### config.mk
export PLATFORM = ihp-sg13g2
export DESIGN_NAME = addsub_acc_unit
export DESIGN_NICKNAME = d
export VERILOG_FILES = /design/src/rtl/addsub_acc_unit.sv
export SDC_FILE = /design/constraint.sdc
export NUM_CORES = 1
export LEC_CHECK = 0
export BUFFER_PORTS_ARGS = -buffer_cell sg13g2_buf_4
export CORE_MARGIN = 22
export CORE_UTILIZATION = 50
export DETAILED_ROUTE_END_ITERATION = 6
export PLACE_DENSITY = 0.74
export SLEW_MARGIN = 20
export SYNTH_ARGS = -nofsm -noshare
export SYNTH_HDL_FRONTEND = slang
export SYNTH_SLANG_ARGS = --single-unit
### constraint.sdc
create_clock -name clk -period 2.24 [get_ports clk]
set_input_delay 0.448 -clock clk [delete_from_list [all_inputs] [get_ports clk]]
set_output_delay 0.448 -clock clk [all_outputs]
set_load 0.02 [all_outputs]
### src/rtl/addsub_acc_unit.sv
// addsub_acc_unit: registered WIDTH-bit add/sub/carry-chain/accumulate ALU slice with status flags.
// Latency: 1 cycle from accept (in_valid && in_ready) to out_valid; 1 op/cycle sustained.
// Backpressure: in_ready = !out_valid || out_ready; while out_valid && !out_ready all outputs hold and nothing is accepted.
//
// Ports:
//   clk, rst_n            rising-edge clock, asynchronous active-low reset
//   in_valid/in_ready     operand handshake (op, a, b, cin)
//   op                    0 ADD, 1 SUB, 2 ADC, 3 SBC, 4 ACC, 5 CLR, 6/7 PASS
//   out_valid/out_ready   result handshake (sum, cout, ovf, zero, neg)
//   acc                   live accumulator value
module addsub_acc_unit #(
    parameter int WIDTH = 4,
    parameter int OPW   = 3
) (
    input  logic             clk,
    input  logic             rst_n,
    input  logic             in_valid,
    output logic             in_ready,
    input  logic [OPW-1:0]   op,
    input  logic [WIDTH-1:0] a,
    input  logic [WIDTH-1:0] b,
    input  logic             cin,
    output logic             out_valid,
    input  logic             out_ready,
    output logic [WIDTH-1:0] sum,
    output logic             cout,
    output logic             ovf,
    output logic             zero,
    output logic             neg,
    output logic [WIDTH-1:0] acc
);

    localparam logic [OPW-1:0] OP_ADD = OPW'(0);
    localparam logic [OPW-1:0] OP_SUB = OPW'(1);
    localparam logic [OPW-1:0] OP_ADC = OPW'(2);
    localparam logic [OPW-1:0] OP_SBC = OPW'(3);
    localparam logic [OPW-1:0] OP_ACC = OPW'(4);
    localparam logic [OPW-1:0] OP_CLR = OPW'(5);

    logic             r_out_valid;
    logic [WIDTH-1:0] r_sum;
    logic             r_cout;
    logic             r_ovf;
    logic             r_zero;
    logic             r_neg;
    logic [WIDTH-1:0] r_acc;
    logic             r_cf;

    logic             w_in_ready;
    logic             w_accept;
    logic [WIDTH-1:0] w_opa;
    logic [WIDTH-1:0] w_opb;
    logic             w_ci;
    logic             w_arith;
    logic [WIDTH:0]   w_full;
    logic [WIDTH-1:0] w_res;
    logic             w_c;
    logic             w_ovf;
    logic             w_acc_ld;

    // Gated by rst_n so the producer sees "not ready" for the whole reset window.
    assign w_in_ready = rst_n && (!r_out_valid || out_ready);
    assign w_accept   = in_valid && w_in_ready;

    // One shared WIDTH+1 adder; subtracts are a + ~b + carry, so cout = 1 means no borrow.
    always_comb begin
        w_opa    = a;
        w_opb    = b;
        w_ci     = 1'b0;
        w_arith  = 1'b1;
        w_acc_ld = 1'b0;
        case (op)
            OP_ADD: w_ci = cin;
            OP_SUB: begin
                w_opb = ~b;
                w_ci  = 1'b1;
            end
            OP_ADC: w_ci = r_cf;
            OP_SBC: begin
                w_opb = ~b;
                w_ci  = r_cf;
            end
            OP_ACC: begin
                w_opa    = r_acc;
                w_opb    = a;
                w_acc_ld = 1'b1;
            end
            OP_CLR: begin
                w_arith  = 1'b0;
                w_acc_ld = 1'b1;
            end
            default: w_arith = 1'b0;
        endcase

        w_full = {1'b0, w_opa} + {1'b0, w_opb} + {{WIDTH{1'b0}}, w_ci};

        if (w_arith) begin
            w_res = w_full[WIDTH-1:0];
            w_c   = w_full[WIDTH];
            // Signed overflow: both addends share a sign the result does not.
            w_ovf = (w_opa[WIDTH-1] == w_opb[WIDTH-1]) &&
                    (w_full[WIDTH-1] != w_opa[WIDTH-1]);
        end else begin
            w_res = (op == OP_CLR) ? '0 : a;
            w_c   = 1'b0;
            w_ovf = 1'b0;
        end
    end

    always_ff @(posedge clk or negedge rst_n) begin
        if (!rst_n) begin
            r_out_valid <= 1'b0;
            r_sum       <= '0;
            r_cout      <= 1'b0;
            r_ovf       <= 1'b0;
            r_zero      <= 1'b1;
            r_neg       <= 1'b0;
            r_acc       <= '0;
            r_cf        <= 1'b0;
        end else begin
            if (w_accept) begin
                r_out_valid <= 1'b1;
                r_sum       <= w_res;
                r_cout      <= w_c;
                r_ovf       <= w_ovf;
                r_zero      <= (w_res == '0);
                r_neg       <= w_res[WIDTH-1];
                // Carry flag follows every accepted op so multi-word chains see the previous word.
                r_cf        <= w_c;
                if (w_acc_ld) begin
                    r_acc <= w_res;
                end
            end else if (out_ready) begin
                r_out_valid <= 1'b0;
            end
        end
    end

    assign in_ready  = w_in_ready;
    assign out_valid = r_out_valid;
    assign sum       = r_sum;
    assign cout      = r_cout;
    assign ovf       = r_ovf;
    assign zero      = r_zero;
    assign neg       = r_neg;
    assign acc       = r_acc;

endmodule

==> results of run 1 <==
final timing paths:
check	startpoint	end	slack, ns	depth (start not counted)
worst max-delay path	op[0]	ovf$_DFFE_PN0P_	0.46	9
worst min-delay path	sum[1]$_DFFE_PN0P_	sum[1]$_DFFE_PN0P_	0.30	2
worst max register to register	acc[1]$_DFFE_PN0P_	ovf$_DFFE_PN0P_	0.74	8
worst min register to register	sum[1]$_DFFE_PN0P_	sum[1]$_DFFE_PN0P_	0.30	2
max in group asynchronous	rst_n	acc[3]$_DFFE_PN0P_	1.50	2
min in group asynchronous	rst_n	sum[2]$_DFFE_PN0P_	0.48	1
power groups by stage:
stage | registers, W | logic (W) | clock network [W]
floorplan | 0.000393 | 0.000148 | 0
global placement | 0.000377 | 0.000271 | 0
detailed placement | 0.000378 | 0.000278 | 0
CTS | 0.000373 | 0.000279 | 0.0000699
global route | 0.000376 | 0.000302 | 0.0000757
finish | 0.000372 | 0.000277 | 0.0000694
synth_stat cells (all sizes together), types with 2 or more instances:
cell and count:
xnor2 4, or2 2, nand3 8, o21ai 13, and4 2, nand2 18
and2 5, a221oi 4, inv 7, nand2b 13, nor2 8, a21oi 16
nand4 2, nor2b 5, nor3 4, a22oi 7, dfrbpq 12, buf 10
mux2 12, a21o 5, nor4 2
worst min-delay path: stages, from the launching register on:
cell	delay, ns
dfrbpq_1	0.20
nand2_1	0.04
o21ai_1	0.04
registers in the layout, indices dropped and copies added, names as in the netlist:
signal / count
zero: 1
out_valid: 1
ovf: 1
sum: 4
acc: 4
r_cf: 1
cell usage in the layout (no fill, tap or decap), drive strengths merged:
cell and n:
a21o 5, a21oi 16, a221oi 4, a22oi 7, and2 5, and3 1
and4 2, buf 41, dfrbpq 12, inv 7, mux2 12, nand2 18
nand2b 13, nand3 8, nand3b 1, nand4 2, nor2 8, nor2b 5
nor3 4, nor4 2, o21ai 13, or2 2, or3 1, xnor2 4
xor2 1
per-layer routing:
metal | GRT usage [%] | vias up | part of all wire (%)
Metal3 | 7.73 | 44 | 41
Metal1 | - | 649 | -
Metal2 | 14.9 | 560 | 55
Metal5 | 0 | - | 0
Metal4 | 0.319 | 0 | 4.3
cell type report:
cell class                      count  area [um^2]  share of cell area, %
Timing Repair Buffer               38          486                   19.1
Clock buffer                        3         27.2                   1.07
Sequential cell                    12          588                   23.1
Multi-Input combinational cell    134         1400                   55.1
Inverter                            7         39.9                   1.57
through the flow:
stage | instances | worst slack (ns)
3_5_place_dp | 191 | 0.335
3_3_place_gp | 191 | 0.419
6_report | 194 | 0.462
4_1_cts | 194 | 0.507
2_1_floorplan | 163 | 0.557
5_1_grt | 194 | 0.378
kinds of logic after synthesis:
group | count (synthesis) | synth area share (%)
simple gates | 72 | 29.7
compound gates | 45 | 21.4
xor+xnor | 5 | 3.37
flops | 12 | 27.3
buf+inv | 17 | 7.75
mux | 12 | 10.5
==> reports/qor.yml, run 1 <==
yosys.area.top_type: "dfrbpq_1"
synth_area_leaders: "dfrbpq_1, a21oi_1, nand2_1, mux2_1, nand2b_1"
crit_required_ns: 2.29
crit_arrival_ns: 1.83
rows: 17
port_buffers: 29
ios: 30
run_status: "complete, no violations"
seq_power_share_pct: 51.8
holdWs_ns: 0.299
drive_above_1_share_pct: 20.1
via_per_inst: 6.46
rsz0062_at_grt: "no"
synth_nets: 179
final-hold-violation-count: 0
numCtsBuffers: 3
routabilityCongestion: 0.501
cts_buffer_depth: 2
die_w_um: 110
initial_core_util_pct: 51.3
max_slew_margin_pct: 89.8
core-area_um2: 4190
start_kind: "input port"
cpPeakStageDelay_ns: 0.24
sw_frac_of_total_pct: 29.1
place_area_um2: 2510
area_delta_synth_final_pct: 17.9
grt_overflow: 0
wl_metal4_um: 199
yosysSeqAreaShare_pct: 27.3
cts-resized-gates: 0
dr_wl_metal3_um: 1890
path_cells: "buf_4, nor2_2, mux2_2, o21ai_1, nand3_1, a22oi_1, mux2_1, nor2b_1, a21o_1"
wl_per_cell_um: 24.0
fin_nets: 212
peakVddDrop_mv: 2.84
drc_errors: 0
p_int_w: 0.000509
switching_power_w: 0.000209
ys.warnings.count: 1
synth_seq_cells: 12
synthCells: 163
slew_viol_final: 0
num_vias: 1253
p_per_area_nw_per_um2: 283
cts_root_buffer: "buf_2"
drt_wl_total_um: 4660
combPwrFrac_pct: 38.5
fill_cells: 231
tritoncts: "built"
fin_crit_ns: 1.78
cts_sinks: 12
crit_family: "simple AND/OR/NAND/NOR gates"
clkPwrFrac_pct: 9.7
crit_path_end_kind: "flip-flop"
cp_max_fo: 7
path_clk_slew_ns: 0.07
fin_worst_skew_ns: 0.00777
die_y_um: 110
design_area_um2: 2540
place_hpwl_um: 3870
post-route-util_pct: 60.6
max_freq_mhz: 562
yosysUniqueCellTypes: 31
drv_fanout: 0
track_usage_pct: 5.49
power_w: 0.000718
synth_top_area_share_pct: 27.3
avgSynthCellArea_um2: 13.2
antenna_found_initial: 0
final.setup.tns_ns: 0
drtIter0Drc: 95
die_area_um2: 12000
drt-metal2-wl_um: 2570
grt_pass1_vias: 1257
grt_pass1_wl_um: 7540
netlist_area_um2: 2150
ant_nets: 0
crit_buf_inv: 1
critical_path_class: "input port to flip-flop"
n_antenna_cell: 0
min_path_type: "flip-flop to flip-flop"
grt_max_degree: 9
tightestPinTransition_ns: 0.257
cp_slowest_cell: "nand3_1"
dr.pass1.iters: 4
hold_buffers: 0
tapCellCount: 0
setup_viol: 0
cts_setup_buffers: 0
synthFlopType: "dfrbpq_1"
cts_max_level: 1
cap_violations: 0
clock_latency_ns: 0.17
p_leak_nw: 120
fin_crit_sh_pct: 79.4
(Power assumes the default switching activity.)
==> run 2, diff against run 1 <==
==> constraint.sdc (replaced) <==
create_clock -name clk -period 1.72 [get_ports clk]
set_input_delay 0.344 -clock clk [delete_from_list [all_inputs] [get_ports clk]]
set_output_delay 0.344 -clock clk [all_outputs]
set_load 0.02 [all_outputs]
==> reports/qor.yml, run 2 (synthesized netlist as in run 1, its figures left out) <==
cap_violations: 0  # unchanged
start_kind: "input port"
cp_max_fo: 8  # +1
die_area_um2: 12000  # unchanged
grt_pass1_wl_um: 7750  # +2.9%
cts_root_buffer: "buf_2"
drive_above_1_share_pct: 19.4  # -0.70 points
crit_arrival_ns: 1.59  # -0.24 ns
min_path_type: "flip-flop to flip-flop"
dr.pass1.iters: 4  # unchanged
final_cell_mix: "buf_4, nand2_1, a21oi_1, buf_1"
p_leak_nw: 117  # -2.7%
via_per_inst: 6.37  # -1.3%
critical_path_class: "input port to flip-flop"
tightestPinTransition_ns: 0.251  # -0.00532 ns
grt_pass1_vias: 1270  # +1.0%
drt_wl_total_um: 4660  # about the same
grt_overflow: 0  # unchanged
p_int_w: 0.000667  # +31%
final_common_cell: "buf_4"
setup_viol: 0  # unchanged
fin_worst_skew_ns: 0.00359  # -0.00418 ns
drv_fanout: 0  # unchanged
clkPwrFrac_pct: 9.4  # -0.3 points
power_w: 0.000939  # +31%
track_usage_pct: 5.46  # -0.034 points
initial_core_util_pct: 51.3  # unchanged
drc_errors: 0  # unchanged
routabilityCongestion: 0.508  # +1.5%
die_w_um: 110  # unchanged
slew_viol_final: 0  # unchanged
clock_latency_ns: 0.17  # about the same
drt-metal2-wl_um: 2490  # -3.1%
tritoncts: "built"
fin_crit_sh_pct: 90.2
top_layer: "Metal4"
sw_frac_of_total_pct: 28.9  # -0.14 points
cts_buffer_depth: 2  # unchanged
n_antenna_cell: 0  # unchanged
port_buffers: 29  # unchanged
fin_nets: 219  # +3.3%
rows: 17  # unchanged
max_freq_mhz: 645
ios: 30  # unchanged
num_vias: 1281  # +2.2%
path_clk_slew_ns: 0.07  # about the same
run_status: "complete, no violations"
combPwrFrac_pct: 39.0  # +0.5 points
peakVddDrop_mv: 1.90  # -33%
numCtsBuffers: 3  # unchanged
area_delta_synth_final_pct: 20.3
core-area_um2: 4190  # unchanged
place_hpwl_um: 3940  # +1.9%
antenna_found_initial: 0  # unchanged
max_slew_margin_pct: 90.0  # +0.21 points
hold_buffers: 0  # unchanged
tapCellCount: 0  # unchanged
rsz0062_at_grt: "no"
cts-resized-gates: 0  # unchanged
cts_setup_buffers: 0  # unchanged
dr_wl_metal3_um: 1990  # +5.5%
p_per_area_nw_per_um2: 363  # +28%
cts_sinks: 12  # unchanged
cts_max_level: 1  # unchanged
crit_required_ns: 1.76  # -0.53 ns
drtIter0Drc: 83  # -13%
wl_metal4_um: 177  # -11%
crit_path_end_kind: "flip-flop"
seq_power_share_pct: 51.6  # -0.2 points
fin_crit_ns: 1.55
grt_max_degree: 9  # unchanged
die_y_um: 110  # unchanged
wl_per_cell_um: 23.2  # -3.4%
switching_power_w: 0.000272  # +30%
final-hold-violation-count: 0  # unchanged
final.setup.tns_ns: 0  # unchanged
ant_nets: 0  # unchanged
[run 2: changes by cell type in the layout (fill, tap and decap cells not counted), sizes merged]
| cell | delta |
|---|---|
| buf | +7 |
[run 2: per-layer routing]
| layer | GRT usage, % | up-vias |
|---|---|---|
| Metal1 | - | 664 |
| Metal2 | 14.4 | 577 |
| Metal3 | 8.15 | 40 |
| Metal4 | 0.0798 | 0 |
| Metal5 | 0 | - |
[run 2: power groups by stage]
stage	clock (W)	combinational [W]	sequential, W
after detailed placement	0	0.000364	0.000494
after global routing	0.000100	0.000400	0.000491
after CTS	0.0000893	0.000366	0.000486
after floorplan	0	0.000193	0.000512
final	0.0000883	0.000366	0.000485
after global placement	0	0.000355	0.000492
[run 2: cell type report]
| class | count | area [um^2] |
|---|---|---|
| Fill cell | 226 | 1600 |
| Multi-Input combinational cell | 134 | 1400 |
| Sequential cell | 12 | 588 |
| Timing Repair Buffer | 45 | 537 |
| Inverter | 7 | 39.9 |
| Clock buffer | 3 | 27.2 |
[run 2: final timing paths]
check | to | from | slack, ns | cells past startpoint
setup / recovery | sum[3]$_DFFE_PN0P_ | op[0] | 0.17 | 10
hold / removal | sum[2]$_DFFE_PN0P_ | sum[2]$_DFFE_PN0P_ | 0.30 | 2
setup reg to reg | sum[3]$_DFFE_PN0P_ | acc[1]$_DFFE_PN0P_ | 0.25 | 9
hold reg to reg | sum[2]$_DFFE_PN0P_ | sum[2]$_DFFE_PN0P_ | 0.30 | 2
max in group asynchronous | acc[0]$_DFFE_PN0P_ | rst_n | 1.08 | 2
min in group asynchronous | out_valid$_DFFE_PN0P_ | rst_n | 0.38 | 1
[run 2: through the flow]
stage | util, % | setup slack, ns | instances | cell area, um^2 | hold WS (ns)
6_report | 61.8 | 0.169 | 201 | 2590 | 0.304
5_1_grt | 61.8 | 0.0190 | 201 | 2590 | 0.320
4_1_cts | 61.4 | 0.131 | 199 | 2580 | 0.307
3_5_place_dp | 60.8 | -0.0412 | 196 | 2550 | 0.282
3_3_place_gp | 60.8 | 0.0434 | 196 | 2550 | 0.277
2_1_floorplan | - | 0.141 | 163 | 2150 | 0.323
[run 2: worst max-delay path, stage by stage]
cell     delay, ns
buf_4         0.09
buf_1         0.17
xnor2_1       0.14
a21oi_1       0.09
o21ai_1       0.07
and3_1        0.19
a21oi_1       0.09
o21ai_1       0.10
nand3_1       0.17
o21ai_1       0.12
